<file path="src/rtl/amiga_cp_master.sv">
// Clockport bus-cycle master: turns a req/ack command into a full clockport access
// (address, CS_n, IORD_n/IOWR_n, write data drive, read capture) with parameterised
// setup/hold/recovery and a per-access strobe wait-state count.
// Optional feature macro: CP_INT6_LATCH_EN (sticky, clearable INT6 latch; otherwise
// irq is a synchronised level copy of the inverted INT6 line).
module amiga_cp_master #(
   parameter int unsigned ADDR_W      = 2,
   parameter int unsigned DATA_W      = 8,
   parameter int unsigned WAIT_W      = 2,
   parameter int unsigned SETUP_CYC   = 1,
   parameter int unsigned HOLD_CYC    = 1,
   parameter int unsigned RECOVER_CYC = 1,
   parameter int unsigned RESET_CYC   = 16
) (
   input  logic              clk,
   input  logic              rst,
   input  logic              req,
   input  logic              rnw,
   input  logic [ADDR_W-1:0] addr,
   input  logic [DATA_W-1:0] wdata,
   input  logic [WAIT_W-1:0] wait_states,
   output logic              ack,
   output logic [DATA_W-1:0] rdata,
   output logic              busy,
   output logic [ADDR_W-1:0] cp_a,
   output logic [DATA_W-1:0] cp_d_out,
   output logic              cp_d_oe,
   input  logic [DATA_W-1:0] cp_d_in,
   output logic              cp_cs_n,
   output logic              cp_iord_n,
   output logic              cp_iowr_n,
   output logic              cp_reset_n,
   input  logic              cp_int6_n,
   input  logic              irq_clr,
   output logic              irq
);

   // One shared phase counter; sized so the longest phase (reset hold or the maximum
   // strobe of 2^WAIT_W cycles) never wraps.
   localparam int unsigned StbMax = 32'd1 << WAIT_W;
   localparam int unsigned MaxAB  = (RESET_CYC > StbMax) ? RESET_CYC : StbMax;
   localparam int unsigned MaxCD  = (SETUP_CYC > HOLD_CYC) ? SETUP_CYC : HOLD_CYC;
   localparam int unsigned MaxE   = (MaxCD > RECOVER_CYC) ? MaxCD : RECOVER_CYC;
   localparam int unsigned CntMax = (MaxAB > MaxE) ? MaxAB : MaxE;
   localparam int unsigned CntW   = $clog2(CntMax + 1);

   typedef enum logic [2:0] {
      StRstHold,
      StIdle,
      StSetup,
      StStrobe,
      StHold,
      StRecover
   } state_e;

   state_e            state_q, state_d;
   logic [CntW-1:0]   cnt_q, cnt_d;
   logic              rnw_q, rnw_d;
   logic [WAIT_W-1:0] ws_q, ws_d;
   logic              cs_n_q, cs_n_d;
   logic              iord_n_q, iord_n_d;
   logic              iowr_n_q, iowr_n_d;
   logic              d_oe_q, d_oe_d;
   logic [ADDR_W-1:0] a_q, a_d;
   logic [DATA_W-1:0] d_out_q, d_out_d;
   logic [DATA_W-1:0] rdata_q, rdata_d;
   logic              ack_q, ack_d;
   logic              busy_q, busy_d;
   logic              reset_n_q, reset_n_d;

   // Next-state and next-output logic; outputs are registered together with the state so
   // state_q always describes what the pins currently show.
   always_comb begin
      state_d   = state_q;
      cnt_d     = cnt_q;
      rnw_d     = rnw_q;
      ws_d      = ws_q;
      cs_n_d    = cs_n_q;
      iord_n_d  = iord_n_q;
      iowr_n_d  = iowr_n_q;
      d_oe_d    = d_oe_q;
      a_d       = a_q;
      d_out_d   = d_out_q;
      rdata_d   = rdata_q;
      ack_d     = 1'b0;
      busy_d    = busy_q;
      reset_n_d = reset_n_q;

      case (state_q)
         StRstHold: begin
            if (cnt_q == CntW'(RESET_CYC - 1)) begin
               reset_n_d = 1'b1;
               busy_d    = 1'b0;
               cnt_d     = '0;
               state_d   = StIdle;
            end else begin
               cnt_d = cnt_q + CntW'(1);
            end
         end
         StIdle: begin
            if (req) begin
               rnw_d   = rnw;
               ws_d    = wait_states;
               a_d     = addr;
               cs_n_d  = 1'b0;
               busy_d  = 1'b1;
               d_oe_d  = ~rnw;
               // Reads leave the last written value on cp_d_out.
               d_out_d = rnw ? d_out_q : wdata;
               cnt_d   = '0;
               state_d = StSetup;
            end
         end
         StSetup: begin
            if (cnt_q == CntW'(SETUP_CYC - 1)) begin
               iord_n_d = ~rnw_q;
               iowr_n_d = rnw_q;
               cnt_d    = '0;
               state_d  = StStrobe;
            end else begin
               cnt_d = cnt_q + CntW'(1);
            end
         end
         StStrobe: begin
            if (cnt_q == CntW'(ws_q)) begin
               iord_n_d = 1'b1;
               iowr_n_d = 1'b1;
               // Capture on the edge that releases the read strobe.
               if (rnw_q) begin
                  rdata_d = cp_d_in;
               end
               cnt_d   = '0;
               state_d = StHold;
            end else begin
               cnt_d = cnt_q + CntW'(1);
            end
         end
         StHold: begin
            if (cnt_q == CntW'(HOLD_CYC - 1)) begin
               cs_n_d = 1'b1;
               d_oe_d = 1'b0;
               ack_d  = 1'b1;
               cnt_d  = '0;
               // The ack cycle counts as the first recovery cycle.
               if (RECOVER_CYC == 0) begin
                  busy_d  = 1'b0;
                  state_d = StIdle;
               end else begin
                  state_d = StRecover;
               end
            end else begin
               cnt_d = cnt_q + CntW'(1);
            end
         end
         StRecover: begin
            if (cnt_q == CntW'(RECOVER_CYC - 1)) begin
               busy_d  = 1'b0;
               cnt_d   = '0;
               state_d = StIdle;
            end else begin
               cnt_d = cnt_q + CntW'(1);
            end
         end
         default: begin
            state_d = StRstHold;
            cnt_d   = '0;
         end
      endcase
   end

   // State and registered outputs; rst forces the bus idle and restarts the reset hold.
   always_ff @(posedge clk) begin
      if (rst) begin
         state_q   <= StRstHold;
         cnt_q     <= '0;
         rnw_q     <= 1'b0;
         ws_q      <= '0;
         cs_n_q    <= 1'b1;
         iord_n_q  <= 1'b1;
         iowr_n_q  <= 1'b1;
         d_oe_q    <= 1'b0;
         a_q       <= '0;
         d_out_q   <= '0;
         rdata_q   <= '0;
         ack_q     <= 1'b0;
         busy_q    <= 1'b1;
         reset_n_q <= 1'b0;
      end else begin
         state_q   <= state_d;
         cnt_q     <= cnt_d;
         rnw_q     <= rnw_d;
         ws_q      <= ws_d;
         cs_n_q    <= cs_n_d;
         iord_n_q  <= iord_n_d;
         iowr_n_q  <= iowr_n_d;
         d_oe_q    <= d_oe_d;
         a_q       <= a_d;
         d_out_q   <= d_out_d;
         rdata_q   <= rdata_d;
         ack_q     <= ack_d;
         busy_q    <= busy_d;
         reset_n_q <= reset_n_d;
      end
   end

   assign cp_cs_n    = cs_n_q;
   assign cp_iord_n  = iord_n_q;
   assign cp_iowr_n  = iowr_n_q;
   assign cp_d_oe    = d_oe_q;
   assign cp_a       = a_q;
   assign cp_d_out   = d_out_q;
   assign rdata      = rdata_q;
   assign ack        = ack_q;
   assign busy       = busy_q;
   assign cp_reset_n = reset_n_q;

   // INT6 path: two-flop synchroniser, then either a sticky latch or a level copy.
   logic int_s1_q, int_s2_q;
   logic irq_q, irq_d;

`ifdef CP_INT6_LATCH_EN
   logic int_s3_q;

   // Sticky irq: a synchronised falling edge sets it and beats a same-cycle clear.
   always_comb begin
      irq_d = irq_q;
      if (int_s3_q && !int_s2_q) begin
         irq_d = 1'b1;
      end else if (irq_clr) begin
         irq_d = 1'b0;
      end
   end

   // Synchroniser plus edge-detect history flop.
   always_ff @(posedge clk) begin
      if (rst) begin
         int_s1_q <= 1'b1;
         int_s2_q <= 1'b1;
         int_s3_q <= 1'b1;
         irq_q    <= 1'b0;
      end else begin
         int_s1_q <= cp_int6_n;
         int_s2_q <= int_s1_q;
         int_s3_q <= int_s2_q;
         irq_q    <= irq_d;
      end
   end
`else
   logic unused_irq_clr;
   assign unused_irq_clr = irq_clr;

   // Level pass-through of the synchronised, inverted INT6 line.
   always_comb begin
      irq_d = ~int_s2_q;
   end

   // Synchroniser and registered irq.
   always_ff @(posedge clk) begin
      if (rst) begin
         int_s1_q <= 1'b1;
         int_s2_q <= 1'b1;
         irq_q    <= 1'b0;
      end else begin
         int_s1_q <= cp_int6_n;
         int_s2_q <= int_s1_q;
         irq_q    <= irq_d;
      end
   end
`endif

   assign irq = irq_q;

endmodule

</file>
<file path="config.mk">
export PLATFORM = asap7
export DESIGN_NAME = amiga_cp_master
export DESIGN_NICKNAME = d
export VERILOG_FILES = /design/src/rtl/amiga_cp_master.sv
export SDC_FILE = /design/constraint.sdc
export NUM_CORES = 1
export LEC_CHECK = 0
export BUFFER_PORTS_ARGS = -buffer_cell BUFx2_ASAP7_75t_R
export CORE_ASPECT_RATIO = 1.4
export CORE_MARGIN = 2.5
export CORE_UTILIZATION = 55
export CORNER = TC
export DETAILED_ROUTE_END_ITERATION = 6
export GPL_TIMING_DRIVEN = 0
export PLACE_DENSITY = 0.82
export SLEW_MARGIN = 40
export SYNTH_ARGS = -nofsm -noshare
export SYNTH_HDL_FRONTEND = slang
export SYNTH_SLANG_ARGS = --single-unit
</file>
<file path="constraint.sdc">
# times in ps, capacitances in fF
create_clock -name clk -period 729 [get_ports clk]
set_input_delay 145.8 -clock clk [delete_from_list [all_inputs] [get_ports clk]]
set_output_delay 145.8 -clock clk [all_outputs]
set_load 1 [all_outputs]
</file>
# Word-level counts from Yosys, hierarchy flattened

Index checks and enable logic that the tools add are counted.

Word-level logic and storage cells: 77
Output and inout port bits: 26
Bits of input ports: 26
Register bits after elaboration: 39

Multiplexer cells: 27
Bitwise gates (word level): 4
Reductions and logical operators: 15
Add/sub/neg operators: 1
Equality and inequality tests: 13

Operator list:

| kind                                           | count |
|---|---|
| two-way mux 5 bit                              | 4 |
| one-hot mux 5 bit (4 select lines)             | 1 |
| two-way mux 3 bit                              | 6 |
| one-hot mux 3 bit (6 select lines)             | 1 |
| inequality test 2 bit (second input constant)  | 6 |
| AND reduction 3 bit                            | 4 |
| two-way mux 1 bit                              | 10 |
| one-hot mux 1 bit (2 select lines)             | 4 |
| == test 3 x 2 -> 1 bit (second input constant) | 2 |
| == test 3 bit (second input constant)          | 2 |
| AND reduction 6 bit                            | 1 |
| adder 5 x 1 -> 5 bit (second input constant)   | 1 |
| == test 5 x 2 -> 1 bit                         | 1 |
| == test 5 x 4 -> 1 bit (second input constant) | 1 |
| zero test 5 bit                                | 1 |
| NOT 1 bit                                      | 4 |
| AND reduction 2 bit                            | 2 |
| AND reduction 4 bit                            | 1 |
| nonzero test 2 bit                             | 2 |
| == test 3 x 1 -> 1 bit (second input constant) | 1 |
| zero test 3 bit                                | 1 |
| one-hot mux 1 bit (3 select lines)             | 1 |
| nonzero test 3 bit                             | 1 |
| OR reduction 3 bit                             | 1 |
| OR reduction 2 bit                             | 1 |

# Logic depth before layout (Yosys ltp)

Gate-level depths: netlist of run 1.

Depth after elaboration: 3
Mapped depth: 8
Depth with buffers taken out: 5

# Worst setup path before layout of run 1

OpenSTA, ideal clock, no wires.

Kind: in2reg
From: in req
To: reg d_out_q[6] (netlist: cp_d_out[6])
Path slack: 384.5 ps
Path buffers: 2
Arrival: 324.4 ps
Required time: 708.9 ps
Library setup time: 20.1 ps
Stages on the path: 7
Cells stage by stage: INVx1 > OR3x1 > OR2x2 > BUFx2 > BUFx2 > NAND2x1 > OA211x2

Longest elaborated chain between the ends: 1

Ends and longest elaborated chain:

| element                       | RTL line | RTL |
|---|---|---|
| from (decl)                   | 17       | `input logic req,` |
| AND reduction 3 bit (no line) | --       |  |
| to (signal assigned)          | 198      | `d_out_q <= d_out_d;` |
| to (decl)                     | 65       | `logic [DATA_W-1:0] d_out_q, d_out_d;` |

Every way passes these cells.
A chain may end at the register's enable or synchronous reset.

# Worst setup path after layout of run 1

Ends and elaborated chain as after synthesis.

==> results of run 1 <==
==> registers in the layout (all words and copies together) (netlist names), 2 cells and up <==
register and cells:
state_q 3, rdata 8, cnt_q 5, cp_a 2
cp_d_out 8, ws_q 2
==> stage by stage <==
stage                     cell area [µm²]  utilization [%]  std cells  hold slack (ps)  total power [mW]
after global placement               32.3             70.8        322             46.1            0.0741
after global routing                 33.1             72.4        330             47.3             0.109
after CTS                            33.1             72.4        330             45.4             0.107
after floorplan                      27.0                -        214             45.7            0.0712
after detailed placement             32.3             70.8        322             46.5            0.0742
final                                33.1             72.4        330             45.0             0.107
==> routing by layer <==
metal / vias to the layer above / GRT usage, % / routed length [µm]
M2: 1006 / 9.62 / 220
M7: - / 0 / 0
M3: 106 / 8.89 / 257
M1: 822 / - / -
M5: 0 / 2.34 / 36
M6: 0 / 0 / 0
M4: 27 / 2.58 / 62
==> cell type report <==
| cell class | instances | area [µm²] | area share [%] |
|---|---|---|---|
| Buffer | 15 | 1.52 | 4.59 |
| Clock buffer | 8 | 0.714 | 2.16 |
| Inverter | 39 | 1.71 | 5.16 |
| Multi-Input combinational cell | 121 | 12.4 | 37.5 |
| Sequential cell | 39 | 11.4 | 34.4 |
| Tap cell | 58 | 1.69 | 5.12 |
| Timing Repair Buffer | 50 | 3.65 | 11.0 |
==> cells by family (layout without fill, tap and decap cells) <==
logic type	after synthesis	in the layout	synth area share, %
AND/OR/NAND/NOR	66	66	22.4
AO/OA/AOI/OAI	52	52	21.7
XOR/XNOR	3	3	1.89
buffers and inverters	54	112	11.9
flip-flops	39	39	42.1
==> synth_stat cells, drive strengths merged <==
master,instances
BUF,15
OA211,25
XOR2,3
INV,39
AO32,1
AOI21,3
AND4,3
AND2,7
NAND2,27
AOI211,2
AO221,1
OR4,5
OR3,8
OA21,5
OR5,2
AND5,1
AO21,11
DFFHQN,39
NOR2,2
NOR3,1
OR2,5
OAI22,1
OAI21,3
AND3,5
==> power by group through the flow <==
stage / sequential (mW) / clock, mW / combinational, mW
final: 0.0636 / 0.0352 / 0.00779
after global routing: 0.0636 / 0.0375 / 0.00816
after CTS: 0.0636 / 0.0354 / 0.00780
after detailed placement: 0.0664 / 0 / 0.00778
after global placement: 0.0664 / 0 / 0.00774
after floorplan: 0.0664 / 0 / 0.00485
==> worst max path at each step <==
stage / to / cells after the start
after floorplan: cp_d_out[6] / 7
after global placement: cp_d_out[6] / 8
after detailed placement: cp_d_out[6] / 8
after CTS: cp_d_out[6] / 8
after global routing: cp_d_out[6] / 8
final: cp_d_out[6] / 8
==> impl_results.md, run 1 <==
* Outcome: complete, no violations
* Final hold violation count at 0
* Cts repair resizes at 0
* Via-to-Cell Ratio at 5.94
* Leak Pwr at 33.7 nW
* Post-CTS Hold Buffers at 0
* CTS tree: done
* NumNets Final at between 200 and 300
* Antenna diode count at 0
* Cell area after synthesis at 27.0 µm²
* Hold path startpoint: int_s1_q
* Synth area leader: DFFHQNx1
* CTS Buf Count at 5
* Final setup fails at 0
* Pint at 0.0827 mW
* Maximum vdd drop at 1.82 mV
* Die area at between 100 and 150 µm²
* Root Driver: BUFx2
* P&R area growth vs syn at 22.4%
* Cell count after synthesis at around 210
* Mean Syn Cell Area at roughly 0.13 µm²
* Setup crit start: req
* R2R depth at 8
* TritonRoute pass-1 iters at 4
* Fillers at ~270
* Max-cap violations at 0
* Tot GR Track Use at 4.77%
* Sequential share of the synthesized area at ~42%
* Combinational share of power at between 7 and 8%
* Class of the worst hold path: reg2reg
* CTS clk-pin slew, worst paths at ~34 ps
* Required time of the worst setup path at 769 ps
* Clock Sinks at 39
* Via Count at between 1,500 and 2,000
* Max-slew violation count at 0
* H-tree Lvls at 2
* Top cells by area, synth: DFFHQNx1 (42%), OA211x2 (11%), NAND2x1 (8.7%)
* Worst Setup End Kind: flip-flop
* IO Port Bufs at 50
* CTS max path bufs at 2
* Hpwl dp at 461 µm
* Post-Syn Nets at 240
* Slew @ Worst Pin at 63.9 ps
* CP max FO at 10
* Die Width at 10.9 µm
* Setup TNS at 0 ps
* Largest delay contributor family on the critical path: buffers and inverters
* Global-route wire length before repair at around 900 µm
* GPL Wtd Cong at 0.488
* Worst path most repeated cell: BUFx2
* Total Wirelength at 576 µm
* Share of post-route cells with drive strength above 1 at 42.6%
* Reg power frac at around 60%
* Worst-case clock skew at 4.59 ps
* Hold path cells at 1
* Initial core utilization at about three fifths
* Sw Ratio at roughly 22%
* Post-CTS Setup Inserts at 0
* FMAX at 3120 MHz
* Vias in the first global route at roughly 1,900
* I/O Pins at 52
* Die Height at 13.3 µm
* Row cnt at 29
* Net switching power at approximately 0.024 mW
* WL/cell at 1.75 µm
* ANT nets after route at 0
* R2R setup slack at 426 ps
* Worst skew pair latency at 52 ps
* Pre-CTS WS at between 300 and 400 ps
* Post-synthesis cell type count at 28
* Ys Warns at 1
* Buf/Inv on CP at 4
* Post-route DRC violation count at 0
* Pwr/cell area at 3220 nW/µm²
* Worst Hold Endpoint: int_s2_q
* Leading cell type in the layout, fill and taps excluded: BUFx2
* Fin crit share at 43.9%
* Core ar. at 45.7 µm²
* Clk pwr share at 33.0%
* Max stage delay on crit path at 40 ps
* Total grt overflow at 0
* Final WS setup at 409 ps
* Critical path arrival at about 360 ps
* Max-Slew Margin vs Limit at approximately 80%
* Synth top area share at between 40% and 50%
* Register bit count reported by yosys at 39
* Largest net degree at the start of global routing at 12
* Crit Reg-Reg Startpoint: cnt_q[1]
* Slowest CP cell: OR3x1
* Tmin final at 320 ps
* Drt first-iter violations at 89
* Most frequent cells in the layout: BUFx2 (67), INVx1 (39), DFFHQNx1 (39)
* Critical Setup Path Class: in2reg
* R2R Path End: rdata[6]
* Worst path cell trace: BUFx2 -> INVx1 -> OR3x1 -> OR2x2 -> BUFx2 -> BUFx2 -> NAND2x1 -> OA211x2
* RSZ-0062 raised after global routing: false
* Critical Path Start Type: primary input
(Power assumes the default switching activity.)
==> run 2: changes to the inputs <==
--- a/config.mk
+++ b/config.mk
@@ -8,11 +8,11 @@
 export BUFFER_PORTS_ARGS = -buffer_cell BUFx2_ASAP7_75t_R
 export CORE_ASPECT_RATIO = 1.4
 export CORE_MARGIN = 2.5
-export CORE_UTILIZATION = 55
+export CORE_UTILIZATION = 54
 export CORNER = TC
 export DETAILED_ROUTE_END_ITERATION = 6
 export GPL_TIMING_DRIVEN = 0
-export PLACE_DENSITY = 0.82
+export PLACE_DENSITY = 0.81
 export SLEW_MARGIN = 40
 export SYNTH_ARGS = -nofsm -noshare
 export SYNTH_HDL_FRONTEND = slang
==> constraint.sdc (replaced) <==
# times in ps, capacitances in fF
create_clock -name clk -period 330 [get_ports clk]
set_input_delay 66 -clock clk [delete_from_list [all_inputs] [get_ports clk]]
set_output_delay 66 -clock clk [all_outputs]
set_load 1 [all_outputs]
==> run 2 against run 1 <==
Worst hold slack got worse by 15 ps. Wire length decreased by 0.35%. Total power increased by 120%. Sequential cell count unchanged. Clock power increased by 130%. Register-to-register slack got worse by 390 ps. Largest cell class unchanged. Sequential power rose by 120%. Clock skew increased by 1.0 ps. Sequential share of layout area shrank 0.11 points. Non-clock buffer count stayed put.
==> impl_results.md, run 2 (synthesis results as in run 1) <==
* Worst Setup End Kind: flip-flop
* Hpwl dp at 461 µm (about the same)
* Class of the worst hold path: in2reg
* Slowest CP cell: OR5x1
* Worst-case clock skew at 5.62 ps (+1.04 ps)
* Die Height at 13.4 µm (+0.58%)
* Final WS setup at 31.7 ps (-377 ps)
* Global-route wire length before repair at 927 µm (+2.5%)
* Max-slew violation count at 0 (unchanged)
* Clock Sinks at 39 (unchanged)
* Worst skew pair latency at 54 ps (+2 ps)
* Drt first-iter violations at 90 (+1.1%)
* Most frequent cells in the layout: BUFx2 (65), INVx1 (39), DFFHQNx1 (39)
* Critical Path Start Type: flip-flop
* Post-CTS Setup Inserts at 0 (unchanged)
* Pre-CTS WS at 27.1 ps (-319 ps)
* Vias in the first global route at 1,900 (+1.9%)
* P&R area growth vs syn at 22.8%
* CTS tree: done
* Tmin final at between 200 and 300 ps
* Worst hold slack at 29.9 ps (-15.2 ps)
* Pwr/cell area at 7210 nW/µm² (+120%)
* Antenna diode count at 0 (unchanged)
* Critical Setup Path Class: reg2reg
* Critical path arrival at 341 ps (-20 ps)
* Post-CTS Hold Buffers at 0 (unchanged)
* Worst path most repeated cell: BUFx6f
* Slew @ Worst Pin at 60.8 ps (-3.12 ps)
* R2R Path End: rdata[6]
* Setup TNS at 0 ps (unchanged)
* Worst Hold Endpoint: int_s1_q
* FMAX at 3350 MHz
* Total power at 0.239 mW (+120%)
* Leading cell type in the layout, fill and taps excluded: BUFx2
* Root Driver: BUFx2
* ANT nets after route at 0 (unchanged)
* Post-route DRC violation count at 0 (unchanged)
* Crit Reg-Reg Startpoint: cnt_q[1]
* Fin crit share at between 90% and 100%
* Fillers at 275 (+3.0%)
* Max-cap violations at 0 (unchanged)
* Max-Slew Margin vs Limit at 81.0% (+0.97 points)
* Final hold violation count at 0 (unchanged)
* Required time of the worst setup path at 373 ps (-397 ps)
* CTS max path bufs at 2 (unchanged)
* Layout Utilization at 69.5% (-2.8 points)
* Worst path cell trace: BUFx6f -> XOR2x1 -> OR5x1 -> OR3x1 -> BUFx6f -> BUFx12f -> NAND2x1 -> OA211x2
* Die area at 147 µm² (+1.1%)
* IO Port Bufs at 50 (unchanged)
* Initial core utilization at 56.6% (-2.5 points)
* I/O Pins at 52 (unchanged)
* Total Wirelength at 574 µm (-0.35%)
* Largest net degree at the start of global routing at 13 (+1)
* RSZ-0062 raised after global routing: false
* R2R setup slack at 32 ps (-394 ps)
* Maximum vdd drop at 4.70 mV (+160%)
* CTS Buf Count at 5 (unchanged)
* Cts repair resizes at 0 (unchanged)
* Die Width at 11.0 µm (+0.50%)
* Outcome: complete, no violations
* Hold path startpoint: cp_int6_n
* TritonRoute pass-1 iters at 2 (-2)
* Via-to-Cell Ratio at 6.06 (+2.0%)
* GPL Wtd Cong at 0.510 (+4.5%)
* Share of post-route cells with drive strength above 1 at 42.6% (unchanged)
* WL/cell at 1.73 µm (-0.95%)
* R2R depth at 8 (unchanged)
* Row cnt at 30 (+3.4%)
* Core ar. at 47.7 µm² (+4.4%)
* Hold path cells at 2 (+1)
* Leak Pwr at 33.8 nW (+0.23%)
* Total grt overflow at 0 (unchanged)
* Tot GR Track Use at 4.80% (+0.023 points)
* Max stage delay on crit path at 61 ps (+21 ps)
* H-tree Lvls at 2 (unchanged)
* CTS clk-pin slew, worst paths at 34 ps (about the same)
* Final setup fails at 0 (unchanged)
* Via Count at 2,012 (+2.6%)
* CP max FO at 10 (unchanged)
* NumNets Final at 297 (unchanged)
run 2: changes by cell type in the layout (fill, tap and decap cells not counted):
cell / delta
BUFx2: -2
INVx3: +1
BUFx4f: +1
run 2: cell type report:
class                           instances  area (µm²)  area share (%)
Buffer                                 15        1.52            4.57
Timing Repair Buffer                   50        3.65            11.0
Multi-Input combinational cell        121        12.4            37.4
Inverter                               39        1.71            5.15
Clock buffer                            7       0.685            2.07
Sequential cell                        39        11.4            34.3
Tap cell                               60        1.75            5.28
Clock inverter                          1      0.0729           0.220
run 2: how the worst max path moves through the flow:
| stage | startpoint | end |
|---|---|---|
| after floorplan | cnt_q[1] | rdata[6] |
| after global placement | req | cp_d_out[6] |
| after detailed placement | req | cp_d_out[6] |
| after CTS | cnt_q[1] | rdata[6] |
| after global routing | cnt_q[1] | rdata[6] |
| final | cnt_q[1] | rdata[6] |
run 2: through the flow:
stage / cells / instance area (µm²)
2_1_floorplan: 214 / 27.0
3_3_place_gp: 324 / 32.4
3_5_place_dp: 324 / 32.4
4_1_cts: 332 / 33.2
5_1_grt: 332 / 33.2
6_report: 332 / 33.2
run 2: critical path: cells and delay by family (launching register included):
family / cells / cell delay [ps]
simple gates: 3 / 107
buf+inv: 3 / 69
flops: 1 / 58
compound gates: 1 / 27
xor+xnor: 1 / 24
run 2: power by group:
group / switching [mW] / internal [mW] / leakage, nW / total [mW]
logic: 0.00831 / 0.00889 / 24.4 / 0.0172
clock network: 0.0467 / 0.0348 / 0.861 / 0.0815
registers: 0.000628 / 0.140 / 8.53 / 0.140
run 2: layer usage:
metal / vias up / track usage, % / wire [µm]
M6: 0 / 0 / 0
M7: - / 0 / 0
M1: 822 / - / -
M5: 0 / 2.52 / 45
M4: 30 / 2.15 / 46
M3: 100 / 9.35 / 269
M2: 1060 / 9.41 / 212
==> run 3: changes to the inputs <==
--- a/config.mk
+++ b/config.mk
@@ -5,14 +5,17 @@
 export SDC_FILE = /design/constraint.sdc
 export NUM_CORES = 1
 export LEC_CHECK = 0
+export ABC_CLOCK_PERIOD_IN_PS = 330
 export BUFFER_PORTS_ARGS = -buffer_cell BUFx2_ASAP7_75t_R
+export CELL_PAD_IN_SITES_DETAIL_PLACEMENT = 1
+export CELL_PAD_IN_SITES_GLOBAL_PLACEMENT = 2
 export CORE_ASPECT_RATIO = 1.4
 export CORE_MARGIN = 2.5
-export CORE_UTILIZATION = 54
+export CORE_UTILIZATION = 34
 export CORNER = TC
 export DETAILED_ROUTE_END_ITERATION = 6
 export GPL_TIMING_DRIVEN = 0
-export PLACE_DENSITY = 0.81
+export PLACE_DENSITY_LB_ADDON = 0.1
 export SLEW_MARGIN = 40
 export SYNTH_ARGS = -nofsm -noshare
 export SYNTH_HDL_FRONTEND = slang
==> run 3 against run 2 <==
Sequential power is essentially flat. Critical path depth unchanged. Clock skew fell by 0.79 ps. Largest power group unchanged. Non-clock buffer count unchanged. Highest routed layer unchanged. Via count is 2.8% lower. Total power fell by 5.6%.
==> impl_results.md, run 3 (synthesis results as in run 1) <==
* CTS Buf Count at 5 (unchanged)
* Fillers at 530 (+93%)
* Drt first-iter violations at 36 (-60%)
* Post-CTS Hold Buffers at 0 (unchanged)
* Via-to-Cell Ratio at 5.62 (-7.3%)
* WL/cell at 1.86 µm (+7.7%)
* Largest net degree at the start of global routing at 13 (unchanged)
* Maximum vdd drop at 2.13 mV (-55%)
* Initial core utilization at 35.3% (-21 points)
* Cts repair resizes at 0 (unchanged)
* Hpwl dp at 522 µm (+13%)
* Die Width at 12.5 µm (+14%)
* Fin crit share at 91.5% (+1.1 points)
* R2R depth at 8 (unchanged)
* Die Height at 15.5 µm (+16%)
* R2R Path End: rdata[7]
* Max stage delay on crit path at 62 ps (about the same)
* Cell count after placement at 340 (+4.9%)
* GR Util M4 at 1.76% (-0.39 points)
* Worst path cell trace: BUFx6f -> XOR2x1 -> OR5x1 -> OR3x1 -> BUFx6f -> BUFx12f -> NAND2x1 -> OA211x2
* Post-CTS Setup Inserts at 0 (unchanged)
* Share of post-route cells with drive strength above 1 at 42.6% (unchanged)
* Row cnt at 38 (+27%)
* Critical path arrival at 344 ps (+3 ps)
* Worst Setup End Kind: flip-flop
* RSZ-0062 raised after global routing: false
* Worst-case clock skew at 4.83 ps (-0.792 ps)
* Vias in the first global route at 1,987 (+4.6%)
* Total Wirelength at 648 µm (+13%)
* Critical Setup Path Class: reg2reg
* Total grt overflow at 0 (unchanged)
* GRT busiest layer: M2
* R2R setup slack at 28 ps (-4 ps)
* Global routing usage on M2 at 8.12% (-1.3 points)
* Required time of the worst setup path at 372 ps (about the same)
* Antenna diode count at 0 (unchanged)
* H-tree Lvls at 2 (unchanged)
* Tot GR Track Use at 4.09% (-0.71 points)
* Core ar. at 76.5 µm² (+60%)
* Worst skew pair latency at 54 ps (about the same)
* Max-slew violation count at 0 (unchanged)
* Crit path to: rdata[7]
* Via Count at 1,955 (-2.8%)
* Finished layout cell area at 33.4 µm² (+0.88%)
* GPL Wtd Cong at 0.525 (+2.9%)
* Worst path most repeated cell: BUFx6f
* Non-filler cells, final at 348 (+4.8%)
* Max-cap violations at 0 (unchanged)
* NumNets Final at 297 (unchanged)
* P&R area growth vs syn at 23.9%
* IO Port Bufs at 50 (unchanged)
* ANT nets after route at 0 (unchanged)
* Tmin final at 302 ps (+3.79 ps)
* Root Driver: BUFx2
* Die area at 195 µm² (+33%)
* Worst hold slack at 28.9 ps (-0.968 ps)
* Leak Pwr at 33.5 nW (-0.88%)
* Post-route DRC violation count at 0 (unchanged)
* Max-Slew Margin vs Limit at 79.7% (-1.3 points)
* CP max FO at 10 (unchanged)
* CTS clk-pin slew, worst paths at 36 ps (+2 ps)
* Cell Area, Placed at 32.9 µm² (+1.4%)
* Class of the worst hold path: in2reg
* Setup crit start: cnt_q[1]
* CTS max path bufs at 2 (unchanged)
* Pwr/cell area at 6750 nW/µm² (-6.4%)
* Clock Sinks at 39 (unchanged)
* Setup TNS at 0 ps (unchanged)
* Crit Reg-Reg Startpoint: cnt_q[1]
* Slowest CP cell: OR5x1
* CTS tree: done
* Most frequent cells in the layout: BUFx2 (66), INVx1 (39), DFFHQNx1 (39)
* Critical Path Start Type: flip-flop
* Global-route wire length before repair at 1.01 mm (+8.6%)
* I/O Pins at 52 (unchanged)
* Outcome: complete, no violations
* Final hold violation count at 0 (unchanged)
* TritonRoute pass-1 iters at 3 (+1)
* Slew @ Worst Pin at 64.9 ps (+4.05 ps)
* FMAX at 3310 MHz (-1.3%)
* Layout Utilization at 43.7% (-26 points)
* Final setup fails at 0 (unchanged)
* Leading cell type in the layout, fill and taps excluded: BUFx2
* M3 Use GR at 8.09% (-1.3 points)
[run 3: how the worst min path moves through the flow]
stage,end,slack [ps],start,cells after the start
after floorplan,int_s2_q,46,int_s1_q,1
after global placement,int_s2_q,48,int_s1_q,1
after detailed placement,int_s2_q,46,int_s1_q,1
after CTS,int_s1_q,27,cp_int6_n,2
after global routing,int_s1_q,23,cp_int6_n,2
final,int_s1_q,29,cp_int6_n,2
[run 3: area by class of cell]
cell class / instances / area [µm²] / area share (%)
buffer: 15 / 1.52 / 4.53
clock buffer: 6 / 0.437 / 1.31
clock inverter: 2 / 0.146 / 0.436
inverter: 39 / 1.71 / 5.10
multi-input combinational: 121 / 12.4 / 37.1
sequential: 39 / 11.4 / 34.0
tap: 76 / 2.22 / 6.63
timing repair buffer: 50 / 3.65 / 10.9
[run 3: critical path, delay by kind of cell (launching register included)]
| kind | cells | cell delay, ps |
|---|---|---|
| AO/OA/AOI/OAI | 1 | 27 |
| XOR/XNOR | 1 | 24 |
| buffers and inverters | 3 | 69 |
| flip-flops | 1 | 59 |
| AND/OR/NAND/NOR | 3 | 109 |
[run 3: where the power goes]
part           total [mW]  switching [mW]  internal (mW)
Combinational      0.0173         0.00841        0.00889
Sequential          0.140        0.000625          0.140
Clock              0.0681          0.0472         0.0210
Total               0.226          0.0562          0.170
[run 3: per-layer routing]
layer / share of wire, % / wire, µm / up-vias
M5: 6.2 / 40 / 0
M6: 0 / 0 / 0
M7: 0 / 0 / -
M2: 38 / 246 / 1025
M4: 8.3 / 54 / 32
M3: 47 / 307 / 77
M1: - / - / 821
[run 3: per-stage QoR]
stage,worst slack [ps],total power [mW]
6_report,27.9,0.226
5_1_grt,17.7,0.233
4_1_cts,26.5,0.229
3_5_place_dp,24.7,0.164
3_3_place_gp,23.8,0.164
2_1_floorplan,43.7,0.157
